This design was run with modified .lib files in place of the original ASAP7 PDK's. Gate delays, capacitances and power were changed (see the excerpt below), so these are not the results of the original ASAP7. The PDK's .lef, .gds and wire RC files are unchanged.

<file path="src/rtl/if_stage.sv">
// -----------------------------------------------------------------------------
// if_stage : instruction-fetch stage of the 5-stage MIPS pipeline.
//
// Owns the program counter and fetches one word at a time from instruction
// memory over a req/gnt/rvalid handshake. Each returned word is registered,
// together with the PC+4 of its fetch address, into the IF/ID register that
// feeds decode. A one-entry skid buffer sits behind the IF/ID register.
// Decode back-pressure (stall) and EX redirects (flush) are both honoured.
//
// Handshake semantics (imem side):
//   - A request is accepted in the cycle where o_imem_req and i_imem_gnt are
//     both 1. While the request is waiting for gnt, o_imem_req/o_imem_addr
//     stay stable and only drop through stall, redirect or a full skid buffer.
//   - At most one request is ever outstanding. Its single i_imem_rvalid pulse
//     arrives at least one cycle after the accepting cycle.
//
// Ports:
//   clk                   in   pipeline clock, rising edge
//   rst                   in   asynchronous, active-high reset
//   o_imem_req            out  fetch request valid
//   o_imem_addr           out  word-aligned fetch address (= PC)
//   i_imem_gnt            in   request accepted this cycle (with o_imem_req)
//   i_imem_rvalid         in   fetched word valid
//   i_imem_rdata          in   fetched instruction word
//   i_ID_stall            in   decode cannot accept; hold IF/ID
//   i_EX_ctrl_Redirect    in   taken branch/jump; flush and refetch
//   i_EX_data_RedirectPC  in   redirect target (bits [1:0] ignored)
//   o_ID_valid            out  IF/ID holds a valid instruction
//   o_ID_data_instruction out  instruction for decode
//   o_EX_data_PCNext      out  PC+4 of that instruction
// -----------------------------------------------------------------------------
module if_stage #(
  parameter int unsigned          ADDR_W   = 32,
  parameter logic [ADDR_W-1:0]    RESET_PC = '0
) (
  input  logic              clk,
  input  logic              rst,
  output logic              o_imem_req,
  output logic [ADDR_W-1:0] o_imem_addr,
  input  logic              i_imem_gnt,
  input  logic              i_imem_rvalid,
  input  logic [31:0]       i_imem_rdata,
  input  logic              i_ID_stall,
  input  logic              i_EX_ctrl_Redirect,
  input  logic [ADDR_W-1:0] i_EX_data_RedirectPC,
  output logic              o_ID_valid,
  output logic [31:0]       o_ID_data_instruction,
  output logic [ADDR_W-1:0] o_EX_data_PCNext
);

  // FETCH : allowed to request; PC is the address of the next fetch.
  // WAIT  : one request accepted, waiting for its rvalid.
  // DROP  : a request was outstanding when a redirect hit; swallow its rvalid.
  localparam logic [1:0] ST_FETCH = 2'd0;
  localparam logic [1:0] ST_WAIT  = 2'd1;
  localparam logic [1:0] ST_DROP  = 2'd2;

  localparam logic [ADDR_W-1:0] PC_STEP = ADDR_W'(4);

  // Sequential state
  logic [1:0]        state_q,       state_d;
  logic [ADDR_W-1:0] pc_q,          pc_d;
  logic [ADDR_W-1:0] pend_q,        pend_d;        // PC+4 of the outstanding fetch
  logic              id_valid_q,    id_valid_d;
  logic [31:0]       id_instr_q,    id_instr_d;
  logic [ADDR_W-1:0] id_pcnext_q,   id_pcnext_d;
  logic              skid_valid_q,  skid_valid_d;
  logic [31:0]       skid_instr_q,  skid_instr_d;
  logic [ADDR_W-1:0] skid_pcnext_q, skid_pcnext_d;

  // Combinational helpers
  logic              fetch_req;
  logic              fetch_fire;
  logic              resp_take;
  logic              resp_to_id;
  logic [ADDR_W-1:0] pc_plus4;
  logic [ADDR_W-1:0] redirect_pc;
  logic              unused_redirect_lsbs;

  // Additions wrap naturally modulo 2^ADDR_W.
  assign pc_plus4    = pc_q + PC_STEP;
  assign redirect_pc = {i_EX_data_RedirectPC[ADDR_W-1:2], 2'b00};

  // Low target bits are architecturally ignored.
  assign unused_redirect_lsbs = ^i_EX_data_RedirectPC[1:0];

  // Request gating: a full skid buffer, or a valid-but-stalled IF/ID register,
  // means there would be nowhere to put the response, so no new fetch starts.
  // A redirect suppresses the request so the first fetch goes to the target.
  assign fetch_req = (state_q == ST_FETCH) && !skid_valid_q
                     && !(id_valid_q && i_ID_stall) && !i_EX_ctrl_Redirect
                     && !rst;
  assign fetch_fire = fetch_req && i_imem_gnt;

  // A response is kept only in WAIT and only if no redirect arrives with it.
  assign resp_take  = (state_q == ST_WAIT) && i_imem_rvalid && !i_EX_ctrl_Redirect;
  assign resp_to_id = resp_take && (!id_valid_q || !i_ID_stall);

  always_comb begin
    state_d       = state_q;
    pc_d          = pc_q;
    pend_d        = pend_q;
    id_valid_d    = id_valid_q;
    id_instr_d    = id_instr_q;
    id_pcnext_d   = id_pcnext_q;
    skid_valid_d  = skid_valid_q;
    skid_instr_d  = skid_instr_q;
    skid_pcnext_d = skid_pcnext_q;

    if (i_EX_ctrl_Redirect) begin
      // Redirect beats stall and every other event.
      pc_d         = redirect_pc;
      id_valid_d   = 1'b0;
      skid_valid_d = 1'b0;
      case (state_q)
        // An outstanding fetch must still return; if it has not yet, park in
        // DROP so its rvalid is discarded rather than taken as target data.
        ST_WAIT, ST_DROP: state_d = i_imem_rvalid ? ST_FETCH : ST_DROP;
        default:          state_d = ST_FETCH;
      endcase
    end else begin
      case (state_q)
        ST_FETCH: begin
          if (fetch_fire) begin
            pc_d    = pc_plus4;
            pend_d  = pc_plus4;
            state_d = ST_WAIT;
          end
        end
        ST_WAIT: begin
          if (i_imem_rvalid) state_d = ST_FETCH;
        end
        ST_DROP: begin
          if (i_imem_rvalid) state_d = ST_FETCH;
        end
        default: state_d = ST_FETCH;
      endcase

      // IF/ID register update
      if (resp_to_id) begin
        id_valid_d  = 1'b1;
        id_instr_d  = i_imem_rdata;
        id_pcnext_d = pend_q;
      end else if (!i_ID_stall) begin
        if (skid_valid_q) begin
          id_valid_d   = 1'b1;
          id_instr_d   = skid_instr_q;
          id_pcnext_d  = skid_pcnext_q;
          skid_valid_d = 1'b0;
        end else begin
          // Decode consumed the entry and nothing new arrived: bubble.
          id_valid_d = 1'b0;
        end
      end

      // Response arrived while IF/ID is full and stalled: park it.
      if (resp_take && !resp_to_id) begin
        skid_valid_d  = 1'b1;
        skid_instr_d  = i_imem_rdata;
        skid_pcnext_d = pend_q;
      end
    end
  end

  always_ff @(posedge clk or posedge rst) begin
    if (rst) begin
      state_q       <= ST_FETCH;
      pc_q          <= RESET_PC;
      pend_q        <= '0;
      id_valid_q    <= 1'b0;
      id_instr_q    <= '0;
      id_pcnext_q   <= '0;
      skid_valid_q  <= 1'b0;
      skid_instr_q  <= '0;
      skid_pcnext_q <= '0;
    end else begin
      state_q       <= state_d;
      pc_q          <= pc_d;
      pend_q        <= pend_d;
      id_valid_q    <= id_valid_d;
      id_instr_q    <= id_instr_d;
      id_pcnext_q   <= id_pcnext_d;
      skid_valid_q  <= skid_valid_d;
      skid_instr_q  <= skid_instr_d;
      skid_pcnext_q <= skid_pcnext_d;
    end
  end

  assign o_imem_req            = fetch_req;
  assign o_imem_addr           = {pc_q[ADDR_W-1:2], 2'b00};
  assign o_ID_valid            = id_valid_q;
  assign o_ID_data_instruction = id_instr_q;
  assign o_EX_data_PCNext      = id_pcnext_q;

endmodule

</file>
<file path="config.mk">
export PLATFORM = asap7
export DESIGN_NAME = if_stage
export DESIGN_NICKNAME = d
export VERILOG_FILES = /design/src/rtl/if_stage.sv
export SDC_FILE = /design/constraint.sdc
export NUM_CORES = 1
export LEC_CHECK = 0
export BC_NLDM_LIB_FILES = /design/modified/asap7sc7p5t_AO_RVT_FF_nldm_211120.lib /design/modified/asap7sc7p5t_INVBUF_RVT_FF_nldm_220122.lib /design/modified/asap7sc7p5t_OA_RVT_FF_nldm_211120.lib /design/modified/asap7sc7p5t_SIMPLE_RVT_FF_nldm_211120.lib /design/modified/asap7sc7p5t_SEQ_RVT_FF_nldm_220123.lib
export BUFFER_PORTS_ARGS = -buffer_cell BUFx2_ASAP7_75t_R
export CORE_MARGIN = 0.5
export CORE_UTILIZATION = 48
export CORNER = BC
export CTS_CLUSTER_DIAMETER = 20
export DETAILED_ROUTE_END_ITERATION = 7
export PLACE_DENSITY = 0.82
export SKIP_CTS_REPAIR_TIMING = 1
export SYNTH_ARGS = -nofsm -noshare
export SYNTH_HDL_FRONTEND = slang
export SYNTH_SLANG_ARGS = --single-unit
export TNS_END_PERCENT = 5
</file>
<file path="constraint.sdc">
# times in ps, capacitances in fF
create_clock -name clk -period 1355 [get_ports clk]
set_clock_uncertainty 5 [all_clocks]
set_input_delay 0 -clock clk [delete_from_list [all_inputs] [get_ports clk]]
set_output_delay 0 -clock clk [all_outputs]
set_load 2 [all_outputs]
</file>
<file path="asap7_excerpts/config.mk">
# Some lines of asap7/config.mk
# A value set with ?= is a default, which the design's own settings replace.
export DONT_USE_CELLS          = *x1p*_ASAP7* *xp*_ASAP7*
export DONT_USE_CELLS          += SDF* ICG*
export IO_PLACER_H             ?= M4
export IO_PLACER_V             ?= M5
export MIN_ROUTING_LAYER       ?= M2
export MIN_CLK_ROUTING_LAYER   ?= M4
export MAX_ROUTING_LAYER       ?= M7
</file>
<file path="asap7_excerpts/tech.lef">
# Some lines of asap7/lef/asap7_tech_1x_201209.lef
LAYER M2
  TYPE ROUTING ;
  DIRECTION HORIZONTAL ;
  WIDTH 0.018 ;
  PITCH 0.045 0.036 ;
END M2
LAYER M3
  TYPE ROUTING ;
  DIRECTION VERTICAL ;
  PITCH 0.036 ;
  WIDTH 0.018 ;
END M3
LAYER M4
  TYPE ROUTING ;
  DIRECTION HORIZONTAL ;
  PITCH 0.048 ;
  WIDTH 0.024 ;
END M4
LAYER M5
  TYPE ROUTING ;
  DIRECTION VERTICAL ;
  PITCH 0.048 ;
  WIDTH 0.024 ;
END M5
LAYER M6
  TYPE ROUTING ;
  DIRECTION HORIZONTAL ;
  PITCH 0.064 ;
  WIDTH 0.032 ;
END M6
LAYER M7
  TYPE ROUTING ;
  DIRECTION VERTICAL ;
  PITCH 0.064 ;
  WIDTH 0.032 ;
  TYPE ROUTING ;
  DIRECTION VERTICAL ;
END M7
# Some lines of asap7/lef/asap7sc7p5t_28_R_1x_220121a.lef
SITE asap7sc7p5t
  CLASS CORE ;
  SIZE 0.054 BY 0.270 ;
END asap7sc7p5t
</file>
<file path="asap7_excerpts/setRC.tcl">
# Some lines of asap7/setRC.tcl
# kohm/um and fF/um, for estimates until the routed wires are extracted.
set_layer_rc -layer M2 -resistance 4.62311E-02 -capacitance 1.84542E-01
set_layer_rc -layer M3 -resistance 3.63251E-02 -capacitance 1.53955E-01
set_layer_rc -layer M4 -resistance 2.03083E-02 -capacitance 1.89434E-01
set_layer_rc -layer M5 -resistance 1.93005E-02 -capacitance 1.71593E-01
set_layer_rc -layer M6 -resistance 1.18619E-02 -capacitance 1.76146E-01
set_layer_rc -layer M7 -resistance 1.25311E-02 -capacitance 1.47030E-01
set_wire_rc -signal -resistance 3.23151E-02 -capacitance 1.73323E-01
set_wire_rc -clock -resistance 5.13971E-02 -capacitance 1.44549E-01
</file>
<file path="asap7_excerpts/modified/cells.lib">
/* modified .lib (not the original values) */
/* Excerpt of the modified library that the flow read. It holds, for a selection of cell families,
   the type with the most instances after synthesis of run 1. Some cells of the worst setup path
   after layout of run 1 are included. Some of that path's arcs have their delay table, with only
   the index points near the path's slews and loads. Of an arc's conditions, only those that set its
   delay on the path are kept. Further tables are examples, with their first few index points only.
   Units and nominal conditions, the same in each file, are given once. Other cells, attributes and
   tables are omitted. */
/* /design/modified/asap7sc7p5t_AO_RVT_FF_nldm_211120.lib (modified) */
library (asap7sc7p5t_AO_RVT_FF_nldm_211120) {
  delay_model : table_lookup;
  capacitive_load_unit (1,ff);
  leakage_power_unit : "1pW";
  time_unit : "1ps";
  voltage_unit : "1V";
  nom_voltage : 0.77;
  lu_table_template (delay_template_7x7_x1) {
    variable_1 : input_net_transition;
    variable_2 : total_output_net_capacitance;
  }
  power_lut_template (power_template_7x7_x1) {
    variable_1 : input_transition_time;
    variable_2 : total_output_net_capacitance;
  }
  cell (AO21x1_ASAP7_75t_R) {
    area : 0.08748;
    leakage_power () {
      value : 76.274;
    }
    pin (Y) {
      direction : output;
      function : "(A1 * A2) + (B)";
      timing () {
        related_pin : "B";
        timing_sense : positive_unate;
        timing_type : combinational;
        when : "(!A1 * A2)";
        cell_rise (delay_template_7x7_x1) {
          index_1 ("5, 10, 20");
          index_2 ("0.72, 1.44");
          values ( \
            "15.8248, 19.0909", \
            "18.1027, 21.3258", \
            "21.3485, 24.6384" \
          );
        }
      }
      internal_power () {
        related_pin : "B";
        when : "(!A1 * !A2)";
        rise_power (power_template_7x7_x1) {
          index_1 ("5, 10");
          index_2 ("0.72, 1.44");
          values ( \
            "0.140756, 0.147378", \
            "0.133998, 0.139447" \
          );
        }
      }
    }
    pin (A1) {
      direction : input;
      capacitance : 0.644808;
    }
    pin (A2) {
      direction : input;
      capacitance : 0.65954;
    }
    pin (B) {
      direction : input;
      capacitance : 0.659842;
    }
  }
}
/* /design/modified/asap7sc7p5t_INVBUF_RVT_FF_nldm_220122.lib (modified) */
library (asap7sc7p5t_INVBUF_RVT_FF_nldm_211120) {
  lu_table_template (delay_template_7x7_x1) {
    variable_1 : input_net_transition;
    variable_2 : total_output_net_capacitance;
  }
  cell (BUFx2_ASAP7_75t_R) {
    area : 0.0729;
    leakage_power () {
      value : 100.025;
    }
    pin (Y) {
      direction : output;
      function : "A";
      timing () {
        related_pin : "A";
        timing_sense : positive_unate;
        timing_type : combinational;
        cell_rise (delay_template_7x7_x1) {
          index_1 ("20, 40, 80");
          index_2 ("1.44, 2.88, 5.76");
          values ( \
            "21.3846, 24.2503, 29.3668", \
            "26.0221, 28.98, 34.1134", \
            "32.0049, 35.1269, 40.3803" \
          );
        }
      }
    }
    pin (A) {
      direction : input;
      capacitance : 0.721303;
    }
  }
  cell (BUFx3_ASAP7_75t_R) {
    area : 0.08748;
    pin (Y) {
      direction : output;
      function : "A";
      timing () {
        related_pin : "A";
        timing_sense : positive_unate;
        timing_type : combinational;
        cell_fall (delay_template_7x7_x1) {
          index_1 ("160, 320");
          index_2 ("23.04, 46.08, 92.16");
          values ( \
            "70.8705, 93.137, 137.643", \
            "88.7695, 111.072, 155.599" \
          );
        }
      }
    }
    pin (A) {
      direction : input;
      capacitance : 0.866891;
    }
  }
  cell (INVx1_ASAP7_75t_R) {
    area : 0.04374;
    leakage_power () {
      value : 20.222;
    }
    pin (Y) {
      direction : output;
      function : "!A";
      timing () {
        related_pin : "A";
        timing_sense : negative_unate;
        timing_type : combinational;
        cell_rise (delay_template_7x7_x1) {
          index_1 ("5, 10, 20");
          index_2 ("0.72, 1.44");
          values ( \
            "8.64874, 11.9373", \
            "11.11, 14.7376", \
            "14.5931, 19.4117" \
          );
        }
      }
    }
    pin (A) {
      direction : input;
      capacitance : 0.834134;
    }
  }
}
/* /design/modified/asap7sc7p5t_OA_RVT_FF_nldm_211120.lib (modified) */
library (asap7sc7p5t_OA_RVT_FF_nldm_211120) {
  lu_table_template (delay_template_7x7_x1) {
    variable_1 : input_net_transition;
    variable_2 : total_output_net_capacitance;
  }
  cell (OA211x2_ASAP7_75t_R) {
    area : 0.11664;
    pin (Y) {
      direction : output;
      function : "(A1 * B * C) + (A2 * B * C)";
      timing () {
        related_pin : "B";
        timing_sense : positive_unate;
        timing_type : combinational;
        when : "(A1 * !A2 * C)";
        cell_rise (delay_template_7x7_x1) {
          index_1 ("20, 40, 80");
          index_2 ("1.44, 2.88, 5.76");
          values ( \
            "27.5364, 30.9556, 36.6376", \
            "31.5118, 34.9602, 40.7172", \
            "37.096, 40.6594, 46.4833" \
          );
        }
      }
    }
    pin (A1) {
      direction : input;
      capacitance : 0.676458;
    }
    pin (A2) {
      direction : input;
      capacitance : 0.713024;
    }
    pin (B) {
      direction : input;
      capacitance : 0.546271;
    }
    pin (C) {
      direction : input;
      capacitance : 0.559076;
    }
  }
  cell (OA21x2_ASAP7_75t_R) {
    area : 0.10206;
    leakage_power () {
      value : 85.243;
    }
    pin (Y) {
      direction : output;
      function : "(A1 * B) + (A2 * B)";
    }
    pin (A1) {
      direction : input;
      capacitance : 0.772946;
    }
    pin (A2) {
      direction : input;
      capacitance : 0.810612;
    }
    pin (B) {
      direction : input;
      capacitance : 0.795401;
    }
  }
}
/* /design/modified/asap7sc7p5t_SIMPLE_RVT_FF_nldm_211120.lib (modified) */
library (asap7sc7p5t_SIMPLE_RVT_FF_nldm_250407) {
  lu_table_template (delay_template_7x7) {
    variable_1 : input_net_transition;
    variable_2 : total_output_net_capacitance;
  }
  power_lut_template (power_template_7x7) {
    variable_1 : input_transition_time;
    variable_2 : total_output_net_capacitance;
  }
  cell (AND2x2_ASAP7_75t_R) {
    area : 0.08748;
    cell_leakage_power : 66.7143;
    leakage_power () {
      value : 66.7143;
    }
    pin (Y) {
      direction : output;
      function : "(A * B)";
      timing () {
        related_pin : "A";
        timing_sense : positive_unate;
        timing_type : combinational;
        cell_rise (delay_template_7x7) {
          index_1 ("5, 10, 20");
          index_2 ("1.44, 2.88");
          values ( \
            "16.7122, 19.5738", \
            "17.8277, 20.6866", \
            "19.8184, 22.6925" \
          );
        }
      }
    }
    pin (A) {
      direction : input;
      capacitance : 0.661667;
    }
    pin (B) {
      direction : input;
      capacitance : 0.675103;
    }
  }
  cell (NAND2x1_ASAP7_75t_R) {
    area : 0.08748;
    cell_leakage_power : 78.8646;
    leakage_power () {
      value : 78.8646;
    }
    pin (Y) {
      direction : output;
      function : "(!A) + (!B)";
      timing () {
        related_pin : "B";
        timing_sense : negative_unate;
        timing_type : combinational;
        cell_rise (delay_template_7x7) {
          index_1 ("160, 320");
          index_2 ("0.72, 1.44");
          values ( \
            "43.174, 53.5293", \
            "63.7133, 77.4187" \
          );
        }
      }
      internal_power () {
        related_pin : "B";
        rise_power (power_template_7x7) {
          index_1 ("5, 10");
          index_2 ("0.72, 1.44");
          values ( \
            "0.370359, 0.404922", \
            "0.337789, 0.367776" \
          );
        }
      }
    }
    pin (A) {
      direction : input;
      capacitance : 1.55373;
    }
    pin (B) {
      direction : input;
      capacitance : 1.55599;
    }
  }
  cell (NOR3x1_ASAP7_75t_R) {
    area : 0.16038;
    cell_leakage_power : 32.971;
    leakage_power () {
      value : 32.971;
    }
    pin (Y) {
      direction : output;
      function : "(!A * !B * !C)";
      timing () {
        related_pin : "A";
        timing_sense : negative_unate;
        timing_type : combinational;
        cell_rise (delay_template_7x7) {
          index_1 ("5, 10");
          index_2 ("0.72, 1.44, 2.88");
          values ( \
            "12.3778, 16.1861, 23.5074", \
            "14.8917, 18.751, 26.093" \
          );
        }
      }
    }
    pin (A) {
      direction : input;
      capacitance : 1.5644;
    }
    pin (B) {
      direction : input;
      capacitance : 1.52217;
    }
    pin (C) {
      direction : input;
      capacitance : 1.47935;
    }
  }
  cell (OR2x2_ASAP7_75t_R) {
    area : 0.08748;
    cell_leakage_power : 84.3712;
    leakage_power () {
      value : 84.3712;
    }
    pin (Y) {
      direction : output;
      function : "(A) + (B)";
    }
    pin (A) {
      direction : input;
      capacitance : 0.660237;
    }
    pin (B) {
      direction : input;
      capacitance : 0.657848;
    }
  }
  cell (OR3x4_ASAP7_75t_R) {
    area : 0.13122;
    pin (Y) {
      direction : output;
      function : "(A) + (B) + (C)";
      timing () {
        related_pin : "A";
        timing_sense : positive_unate;
        timing_type : combinational;
        cell_fall (delay_template_7x7) {
          index_1 ("40, 80");
          index_2 ("46.08, 92.16, 184.32");
          values ( \
            "85.2455, 116.809, 178.088", \
            "97.3016, 128.888, 190.095" \
          );
        }
      }
    }
    pin (A) {
      direction : input;
      capacitance : 0.752614;
    }
    pin (B) {
      direction : input;
      capacitance : 0.705306;
    }
    pin (C) {
      direction : input;
      capacitance : 0.738615;
    }
  }
  cell (TIEHIx1_ASAP7_75t_R) {
    area : 0.04374;
    cell_leakage_power : 0.821604;
    leakage_power () {
      value : 0.821604;
    }
    pin (H) {
      direction : output;
      function : "1";
    }
  }
  cell (XNOR2x2_ASAP7_75t_R) {
    area : 0.16038;
    cell_leakage_power : 84.9008;
    leakage_power () {
      value : 84.9008;
    }
    pin (Y) {
      direction : output;
      function : "(A * B) + (!A * !B)";
      timing () {
        related_pin : "A";
        timing_sense : non_unate;
        timing_type : combinational;
        cell_rise (delay_template_7x7) {
          index_1 ("5, 10");
          index_2 ("1.44, 2.88, 5.76");
          values ( \
            "33.5912, 37.2644, 43.8591", \
            "35.4629, 39.1449, 45.7329" \
          );
        }
      }
    }
    pin (A) {
      direction : input;
      capacitance : 1.20129;
    }
    pin (B) {
      direction : input;
      capacitance : 1.12592;
    }
  }
}
/* /design/modified/asap7sc7p5t_SEQ_RVT_FF_nldm_220123.lib (modified) */
library (asap7sc7p5t_SEQ_RVT_FF_nldm_220123) {
  lu_table_template (delay_template_7x7) {
    variable_1 : input_net_transition;
    variable_2 : total_output_net_capacitance;
  }
  power_lut_template (passive_power_template_7x1) {
    variable_1 : input_transition_time;
  }
  cell (DFFASRHQNx1_ASAP7_75t_R) {
    area : 0.37908;
    leakage_power () {
      value : 221.178;
    }
    pin (QN) {
      direction : output;
      function : "IQN";
      timing () {
        related_pin : "CLK";
        timing_sense : non_unate;
        timing_type : rising_edge;
        cell_fall (delay_template_7x7) {
          index_1 ("10, 20, 40");
          index_2 ("1.44, 2.88, 5.76");
          values ( \
            "58.7691, 67.6123, 81.0949", \
            "62.6835, 71.5387, 85.022", \
            "68.489, 77.3314, 90.8256" \
          );
        }
      }
    }
    pin (CLK) {
      direction : input;
      capacitance : 0.679255;
      internal_power () {
        when : "(!D * !RESETN * !SETN * !QN)";
        rise_power (passive_power_template_7x1) {
          index_1 ("5, 10");
          values ( \
            "0.464955, 0.458227" \
          );
        }
      }
    }
    pin (D) {
      direction : input;
      capacitance : 0.841629;
    }
    pin (RESETN) {
      direction : input;
      capacitance : 1.08393;
    }
    pin (SETN) {
      direction : input;
      capacitance : 1.57202;
    }
    ff (IQN,IQNN) {
      clear : "!SETN";
      clocked_on : "CLK";
      next_state : "!D";
      preset : "!RESETN";
    }
  }
}
</file>
Results with the modified .lib:
* Cells and area after synthesis of run 1, for the excerpt's cell types
** Instances and area
- INVx1 :: count 196, area of all instances 8.573 um^2
- DFFASRHQNx1 :: count 188, area of all instances 71.267 um^2
- AO21x1 :: count 114, area of all instances 9.973 um^2
- NAND2x1 :: count 103, area of all instances 9.010 um^2
- OA21x2 :: count 69, area of all instances 7.042 um^2
- OA211x2 :: count 67, area of all instances 7.815 um^2
- BUFx2 :: count 62, area of all instances 4.520 um^2
- OR2x2 :: count 36, area of all instances 3.149 um^2
- AND2x2 :: count 14, area of all instances 1.225 um^2
- XNOR2x2 :: count 11, area of all instances 1.764 um^2
- NOR3x1 :: count 5, area of all instances 0.802 um^2
- OR3x4 :: count 1, area of all instances 0.131 um^2
- BUFx3 :: count 1, area of all instances 0.087 um^2
- TIEHIx1 :: count 1, area of all instances 0.044 um^2
- other types (27) :: count 104, area of all instances 12.058 um^2
- all cells :: count 972, area of all instances 137.460 um^2

* Worst setup path after layout of run 1, arc by arc
With extracted wires. A load is pins plus wire; the timer also models wire resistance, so a delay can differ from the table's value at that load.
** Launch
- Path type :: register -> register
- Clock arrival at the launching flip-flop :: 93.1 ps
** Arc by arc
- DFFASRHQNx1 :: timing arc CLK->QN, edges rise->fall, wire delay to the input 0.0 ps, input slew 24.9 ps, fanout 4, load 3.61 fF, cell delay 76.2 ps
- OR3x4 :: timing arc A->Y, edges fall->fall, wire delay to the input 0.3 ps, input slew 43.9 ps, fanout 75, load 97.47 fF, cell delay 95.0 ps
- BUFx3 :: timing arc A->Y, edges fall->fall, wire delay to the input 28.9 ps, input slew 192.8 ps, fanout 51, load 67.74 fF, cell delay 100.6 ps
- NAND2x1 :: timing arc B->Y, edges fall->rise, wire delay to the input 39.3 ps, input slew 200.4 ps, fanout 1, load 1.02 fF, cell delay 53.0 ps
- OA211x2 :: timing arc B->Y, edges rise->rise, wire delay to the input 0.1 ps, input slew 58.3 ps, fanout 1, load 0.92 fF, cell delay 32.8 ps
- AO21x1 :: timing arc B->Y, edges rise->rise, wire delay to the input 0.1 ps, input slew 16.0 ps, fanout 1, load 1.09 fF, cell delay 21.7 ps
- BUFx2 :: timing arc A->Y, edges rise->rise, wire delay to the input 0.1 ps, input slew 20.5 ps, fanout 1, load 1.21 fF, cell delay 21.0 ps
** At the end point
- Arrival :: 562.4 ps
- Data required time :: 1420.4 ps
- Slack :: 858.0 ps

Results with the modified .lib:
==> metrics.txt, run 1 <==
H-tree levels=4; Max Freq=2010 MHz; RSZ-0062 raised after global routing=no; total power=0.783 mW; top_reg_cell synth=DFFASRHQNx1; FFs w/ async S/R, synth=1.00; final wirelength=3160 µm; I/O pin count=168; global placer's final weighted congestion=0.535; type of the most critical hold path=input pin to flip-flop; drt wl/cell=1.85 µm; Seq pwr share=0.433; synthesized instance count=972; peak supply drop=1.42 mV; share of cells above drive strength 1=0.443; mapped cell area=137 µm²; n_diodes=0; WS Path Type=flip-flop to flip-flop; Yosys cell types=41; Total GRT Usage=0.105; PortBufs=161; drt via density=6.64; number of remaining DRC errors=0; Non-Filler Instances=1707; Worst Setup Start Kind=flip-flop; die span in y=17.9 µm; net switching fraction of the power=0.336; Pwr Density=4250 nW/µm²; Worst Hold Slack=-61.2 ps; placed cell count=1387; grt total ovfl=0; clock share of power=0.256; DRT Pass-1 Iters=4; Final setup viols=0; Yosys warnings=1; CTS max path bufs=2; Initial DRC Count=268; fin crit share=0.367; largest net degree at the start of global routing=97; Int Pwr=0.520 mW; die area=321 µm²; Die Wd=17.9 µm; Routed Antenna Nets=0; first-pass GRT wire length=4390 µm; outcome=finished, violations left; count of pins over their slew limit=57; register area share after synthesis=0.518; syn_area_per_cell=0.141 µm²; slew of the pin with the lowest slew margin=457 ps; Setup crit end kind=flip-flop; Layout Nets=1640; cells along the critical path=OR3x4, BUFx3, NAND2x1, OA211x2, AO21x1, BUFx2; max-cap check violation count=0; FP Rows=62; Worst path slowest cell=BUFx3; WP data required=1420 ps; failing checks=hold timing, slew limit; Slew headroom=-0.427; initial core utilization=0.487; Vias=11300; clock root cell=BUFx4; CTS tree=built; # fillers=1269; P&R area growth vs syn=34.1%; Final Hold Vio Count=73; setup_tns=0 ps; Pleak=86.5 nW; Tmin final=497 ps; Clk Latency, worst-skew pair=95 ps; Switching Power=0.263 mW; Clock Sinks=188; end-of-flow core utilization=0.654; core area=282 µm²; Reg clk slew, reported paths=25 ps; Comb pwr share=0.312; post-synthesis register bit count=188; Final HPWL DP=1780 µm; Inserted Clock Buffers=17; vias in the first global route=9159; CP Data Arrival Time=562 ps; Worst path max stage delay=101 ps; crit path max fanout=75
-- worst max-delay path: cells and delay by family (launching register included) --
kind | cells | cell delay [ps]
simple gates | 2 | 148
buf+inv | 2 | 122
flops | 1 | 76
compound gates | 2 | 54
-- cell families (layout without fill, tap and decap cells) --
| logic type | count (synthesis) | count (layout) | share of synthesized area |
|---|---|---|---|
| compound gates | 292 | 292 | 0.221 |
| xor+xnor | 13 | 13 | 0.0153 |
| buf+inv | 263 | 684 | 0.0992 |
| flops | 188 | 188 | 0.518 |
| other cells | 2 | 192 | 0.000636 |
| simple gates | 214 | 214 | 0.145 |
-- power by group through the flow --
stage	Combinational (mW)	Sequential, mW	Clock [mW]
3_3_place_gp	0.208	0.344	0
4_1_cts	0.210	0.338	0.202
6_report	0.244	0.339	0.200
3_5_place_dp	0.210	0.345	0
5_1_grt	0.254	0.341	0.208
2_1_floorplan	0.162	0.347	0
-- cells in the final DEF, fill, tap and decap left out, types with 15 or more instances in the layout --
| cell | count |
|---|---|
| OA21x2 | 69 |
| DFFASRHQNx1 | 188 |
| OA211x2 | 67 |
| OR2x2 | 36 |
| TIEHIx1 | 188 |
| AO21x1 | 114 |
| NAND2x1 | 101 |
| BUFx2 | 449 |
| INVx1 | 195 |
| BUFx10 | 16 |
| AO221x1 | 15 |
-- stage by stage --
| step | instance area, µm² | setup slack [ps] |
|---|---|---|
| 3_5_place_dp | 157 | 913 |
| 5_1_grt | 184 | 862 |
| 6_report | 184 | 858 |
| 2_1_floorplan | 146 | 130 |
| 3_3_place_gp | 157 | 917 |
| 4_1_cts | 163 | 911 |
-- cell usage after synthesis (all sizes together), types with 10 or more instances --
master | count | share of area
OA211 | 67 | 0.057
DFFASRHQN | 188 | 0.52
INV | 197 | 0.063
OA21 | 69 | 0.051
AO221 | 16 | 0.017
OR4 | 15 | 0.012
AND2 | 15 | 0.010
AO21 | 114 | 0.073
OR2 | 39 | 0.025
BUF | 66 | 0.036
XNOR2 | 12 | 0.014
NAND2 | 103 | 0.066
AND3 | 10 | 0.0064
-- routing by layer --
metal | GRT usage | wire length (µm) | up-vias
M7 | 0 | 0 | -
M6 | 0 | 0 | 0
M5 | 0.0219 | 70 | 2
M4 | 0.0296 | 397 | 108
M3 | 0.210 | 1620 | 989
M2 | 0.254 | 1080 | 6070
M1 | - | - | 4169
-- flip-flops by register name, indices dropped and copies added, names as in the netlist --
name	flops
o_ID_data_instruction	32
skid_instr_q	32
o_EX_data_PCNext	30
pc_q	30
pend_q	30
skid_pcnext_q	30
state_q	2
o_ID_valid	1
skid_valid_q	1
-- final cells by class --
class | instances | area, µm² | share of cell area
Timing Repair Buffer | 455 | 33.3 | 0.181
Sequential cell | 188 | 71.3 | 0.387
Tie cell | 192 | 8.40 | 0.0456
Tap cell | 124 | 3.62 | 0.0196
Clock buffer | 17 | 3.37 | 0.0183
Multi-Input combinational cell | 519 | 52.8 | 0.286
Clock inverter | 15 | 2.99 | 0.0162
Inverter | 197 | 8.66 | 0.0470
-- worst paths after layout --
kind / from / end / slack, ps / cells past startpoint
setup / recovery: skid_valid_q / o_ID_data_instruction[11] / 858 / 6
hold / removal: i_EX_data_RedirectPC[3] / pc_q[3] / -61 / 3
setup reg to reg: skid_valid_q / o_ID_data_instruction[11] / 858 / 6
hold reg to reg: pend_q[20] / pend_q[20] / 62 / 1
max in group asynchronous: rst / pc_q[7] / 1160 / 4
min in group asynchronous: rst / o_EX_data_PCNext[28] / -42 / 3
Note: power is estimated with default switching activity, not from simulation.
==> run 2: changes to the inputs <==
Settings changed: PLACE_DENSITY 0.82 to 0.84.
Clock period 1355 ps to 420 ps, I/O delays scaled along.
Results with the modified .lib:
==> run 2 against run 1 <==
Against the previous run: the flow finishes with violations (hold timing); critical path depth rose by 1; combinational power increased to 3.2 times the previous value; routed wire length up 0.79%; sequential share of layout area decreased by 0.45 points; worst setup slack lost 830 ps; count of clock-buffer cells in the layout up 3; global-route usage is essentially flat; sequential cell count is the same; total power grew to 3.3 times the previous value; fmax grew 27%; die area unchanged; final area up 1.2%; largest cell class unchanged.
==> metrics.txt, run 2 (synthesized netlist as in run 1, its figures left out) <==
crit path max fanout=13 (-83%); RSZ-0062 raised after global routing=no; CTS tree=built; outcome=finished, violations left; PortBufs=161 (unchanged); slew of the pin with the lowest slew margin=233 ps (-224 ps); wl on M2=1070 µm (-0.37%); CTS max path bufs=2 (unchanged); Pwr Density=13700 nW/µm² (+220%); M4 WL post-DR=408 µm (+2.8%); drt via density=6.57 (-1.1%); count of pins over their slew limit=0 (-100%); Total GRT Usage=0.105 (+0.000265); peak supply drop=5.47 mV (+290%); failing checks=hold timing; hold endpoint=pc_q[25]; H-tree levels=4 (unchanged); Vias=11300 (-0.54%); number of remaining DRC errors=0 (unchanged); Max Freq=2550 MHz (+27%); Initial DRC Count=301 (+12%); Clk Latency, worst-skew pair=92 ps (-3 ps); Routed Antenna Nets=0 (unchanged); Final setup viols=0 (unchanged); first-pass GRT wire length=4390 µm (about the same); reg2reg start=pc_q[2]; Setup crit end kind=flip-flop; final wirelength=3190 µm (+0.79%); FP Rows=62 (unchanged); vias in the first global route=9058 (-1.1%); Tmin final=392 ps (-105 ps); Post-Place Worst Slack=54.2 ps (-859 ps); largest net degree at the start of global routing=81 (-16%); n_diodes=0 (unchanged); Worst Setup Start Kind=flip-flop; P&R area growth vs syn=35.7%; DRT Pass-1 Iters=4 (unchanged); fin crit share=0.932 (+0.566); Hold Path Origin=i_EX_data_RedirectPC[25]; Critical R2R Capture=pc_q[21]; # fillers=1265 (-0.32%); drt wl/cell=1.86 µm (+0.20%); WS Path Type=flip-flop to flip-flop; die span in y=17.9 µm (unchanged); setup_tns=0 ps (unchanged); Worst Hold Slack=-58.6 ps (+2.53 ps); R2R setup slack=28 ps (-830 ps); multi-input logic area=52.8 µm² (unchanged); Slew headroom=0.272 (+0.700); Final HPWL DP=1850 µm (+3.6%); Final Hold Vio Count=47 (-36%); Sequential Area=71.3 µm² (unchanged); I/O pin count=168 (unchanged); clock root cell=BUFx4; placed cell count=1398 (+0.79%); Reg clk slew, reported paths=22 ps (-3 ps); grt total ovfl=0 (unchanged); die area=321 µm² (unchanged); core area=282 µm² (unchanged); global placer's final weighted congestion=0.535 (about the same); worst reg2reg path depth=7 (+1); Hold Path Cell Cnt=3 (unchanged); WP data required=488 ps (-933 ps); Pleak=90.1 nW (+4.1%); Inserted Clock Buffers=17 (unchanged); max-cap check violation count=0 (unchanged); Non-Filler Instances=1717 (+0.59%); Clock Sinks=188 (unchanged); Die Wd=17.9 µm (unchanged); initial core utilization=0.487 (unchanged); CP Data Arrival Time=459 ps (-103 ps); share of cells above drive strength 1=0.447 (+0.00349); Layout Nets=1650 (+0.61%); commonest non-fill, non-tap cell in the layout=BUFx2; most frequent cells in the layout=448 x BUFx2, 195 x INVx1, 188 x DFFASRHQNx1, 188 x TIEHIx1, 114 x AO21x1; PnR worst setup slack=28.4 ps (-830 ps); type of the most critical hold path=input pin to flip-flop; M3 Wirelength=1640 µm (+1.4%)
-- run 2: final cells by class --
| type | instances | area share |
|---|---|---|
| sequential | 188 | 0.382 |
| clock buffer | 20 | 0.0234 |
| inverter | 197 | 0.0468 |
| clock inverter | 12 | 0.0147 |
| tap | 124 | 0.0194 |
| multi-input combinational | 519 | 0.283 |
| timing repair buffer | 465 | 0.186 |
| tie | 192 | 0.0450 |
-- run 2: layer usage --
layer  global-route usage  share of wire
M7                      0              0
M4                 0.0287           0.13
M5                 0.0273          0.020
M6                      0              0
M3                  0.203           0.51
M2                  0.260           0.34
-- run 2: critical path, cell delays in order (launching register included) --
cell and delay (ps):
DFFASRHQNx1 84, OR5x1 65, OR5x2 73, NOR3x1 49, AO32x1 37, BUFx2 20
AO21x1 18, BUFx2 19
-- run 2: worst max-delay path by stage --
stage / startpoint / to / cells after the start
CTS: pc_q[2] / pc_q[24] / 5
detailed placement: pc_q[2] / pc_q[24] / 5
floorplan: rst / pc_q[23] / 7
global placement: pc_q[2] / pc_q[24] / 5
global route: pc_q[2] / pc_q[21] / 7
finish: pc_q[2] / pc_q[21] / 7
-- run 2: per-stage QoR --
stage	instance area (µm²)	hold slack, ps	util	total power [mW]
final	187	-58.6	0.661	2.56
after global routing	187	-63.4	0.661	2.62
after CTS	166	-89.9	0.587	2.46
after detailed placement	159	10.8	0.562	1.79
after global placement	159	10.5	0.562	1.78
after floorplan	146	-12.1	-	1.63
-- run 2: power by group --
part / internal, mW / switching (mW)
logic: 0.446 / 0.341
clock network: 0.320 / 0.364
registers: 0.960 / 0.131
total: 1.73 / 0.836
==> run 3: changes to the inputs <==
Settings changed: CTS_BUF_LIST set to BUFx8_ASAP7_75t_R.
Results with the modified .lib:
==> run 3 against run 2 <==
Against the previous run: the flow now finishes without violations; first-iteration DRC count fell by 9.3%; clock power fell by 15%; total power fell by 4.3%; critical path type unchanged; critical endpoint is now pc_q[24].
==> metrics.txt, run 3 (synthesized netlist as in run 1, its figures left out) <==
vias in the first global route=9041 (-0.19%); DRT Pass-1 Iters=4 (unchanged); grt total ovfl=0 (unchanged); reg2reg start=pc_q[2]; largest net degree at the start of global routing=81 (unchanged); drt wl/cell=1.83 µm (-1.3%); P&R area growth vs syn=34.6%; Max Freq=2540 MHz (-0.70%); number of remaining DRC errors=0 (unchanged); Vias=11300 (+0.12%); Inserted Clock Buffers=17 (unchanged); Slew headroom=0.218 (-0.0545); global placer's final weighted congestion=0.535 (unchanged); commonest non-fill, non-tap cell in the layout=BUFx2; Pleak=88.2 nW (-2.1%); slew of the pin with the lowest slew margin=250 ps (+17.4 ps); share of cells above drive strength 1=0.445 (-0.00209); Final HPWL DP=1850 µm (unchanged); setup_tns=0 ps (unchanged); Total GRT Usage=0.104 (-0.000455); PortBufs=161 (unchanged); WP data required=482 ps (-6 ps); max-cap check violation count=0 (unchanged); first-pass GRT wire length=4370 µm (-0.39%); Post-Place Worst Slack=54.2 ps (unchanged); Hold Path Origin=i_ID_stall; final wirelength=3130 µm (-1.7%); Pwr Density=13200 nW/µm² (-3.5%); initial core utilization=0.487 (unchanged); Layout Nets=1644 (-0.36%); Final Instance Area=185 µm² (-0.79%); CP Data Arrival Time=456 ps (-3 ps); type of the most critical hold path=input pin to flip-flop; # fillers=1250 (-1.2%); Final Hold Vio Count=0 (-100%); H-tree levels=4 (unchanged); Initial DRC Count=273 (-9.3%); Clk Latency, worst-skew pair=71 ps (-21 ps); Tmin final=394 ps (+2.77 ps); Reg clk slew, reported paths=26 ps (+4 ps); crit path max fanout=11 (-2); PnR worst setup slack=25.7 ps (-2.77 ps); DP Area=159 µm² (unchanged); Worst Setup Start Kind=flip-flop; RSZ-0062 raised after global routing=no; Critical Path End=pc_q[24]; drt via density=6.60 (+0.48%); core area=282 µm² (unchanged); n_diodes=0 (unchanged); Setup crit end kind=flip-flop; CP Launch Point=pc_q[2]; most frequent cells in the layout=442 x BUFx2, 195 x INVx1, 188 x DFFASRHQNx1, 188 x TIEHIx1, 114 x AO21x1; clock root cell=BUFx8; FP Rows=62 (unchanged); die area=321 µm² (unchanged); peak supply drop=5.30 mV (-3.1%); Die Wd=17.9 µm (unchanged); WS Path Type=flip-flop to flip-flop; fin crit share=0.939 (+0.00659); outcome=complete, no violations; R2R setup slack=26 ps (-3 ps); count of pins over their slew limit=0 (unchanged); Clock Sinks=188 (unchanged); I/O pin count=168 (unchanged); Routed Antenna Nets=0 (unchanged); Final setup viols=0 (unchanged); CTS max path bufs=2 (unchanged); die span in y=17.9 µm (unchanged); Critical R2R Capture=pc_q[24]; worst reg2reg path depth=6 (-1); CTS tree=built
==> run 3: cell count changes in the layout (fill, tap and decap cells not counted) <==
cell	before	now
BUFx8	0	18
BUFx10	16	0
BUFx2	448	442
BUFx24	2	0
INVx4	0	2
BUFx4	1	0
BUFx4f	1	0
==> run 3: critical path, stage by stage (launching register included) <==
cell and delay [ps]:
DFFASRHQNx1 85, OR5x1 65, OR4x2 61, NOR3x1 53
NOR3x1 49, AO221x1 48, BUFx2 20
==> run 3: per-stage QoR <==
stage	hold slack, ps	power, mW	std cells	util
final	3.35	2.45	1711	0.656
after global routing	1.10	2.51	1711	0.656
after CTS	-67.9	2.35	1430	0.584
after detailed placement	10.8	1.79	1398	0.562
after global placement	10.5	1.78	1398	0.562
after floorplan	-12.1	1.63	1162	-
==> run 3: worst min-delay path by stage <==
stage	slack, ps	cells past startpoint	to
CTS	-68	2	state_q[1]
finish	3	5	skid_valid_q
floorplan	-12	1	state_q[1]
global placement	11	2	state_q[1]
global route	1	6	skid_instr_q[21]
detailed placement	11	2	state_q[1]
==> run 3: final cells by class <==
class	instances	area, µm²	area share
Tie cell	192	8.40	0.0454
Clock inverter	14	2.92	0.0158
Clock buffer	18	3.15	0.0170
Tap cell	124	3.62	0.0195
Inverter	197	8.73	0.0472
Sequential cell	188	71.3	0.385
Multi-Input combinational cell	519	52.8	0.285
Timing Repair Buffer	459	34.2	0.185
==> run 3: report_power, final <==
part           internal [mW]  leakage [nW]  switching [mW]  total (mW)
Combinational          0.445          60.2           0.337       0.781
Clock                  0.225          3.96           0.354       0.579
Sequential             0.960          24.0           0.131        1.09
Total                   1.63          88.2           0.822        2.45
==> run 3: layer usage <==
metal	GRT usage	routed length, µm	vias up
M6	0	0	0
M4	0.0287	393	108
M5	0.0269	72	0
M7	0	0	-
M2	0.259	1070	6030
M1	-	-	4178
M3	0.202	1590	975
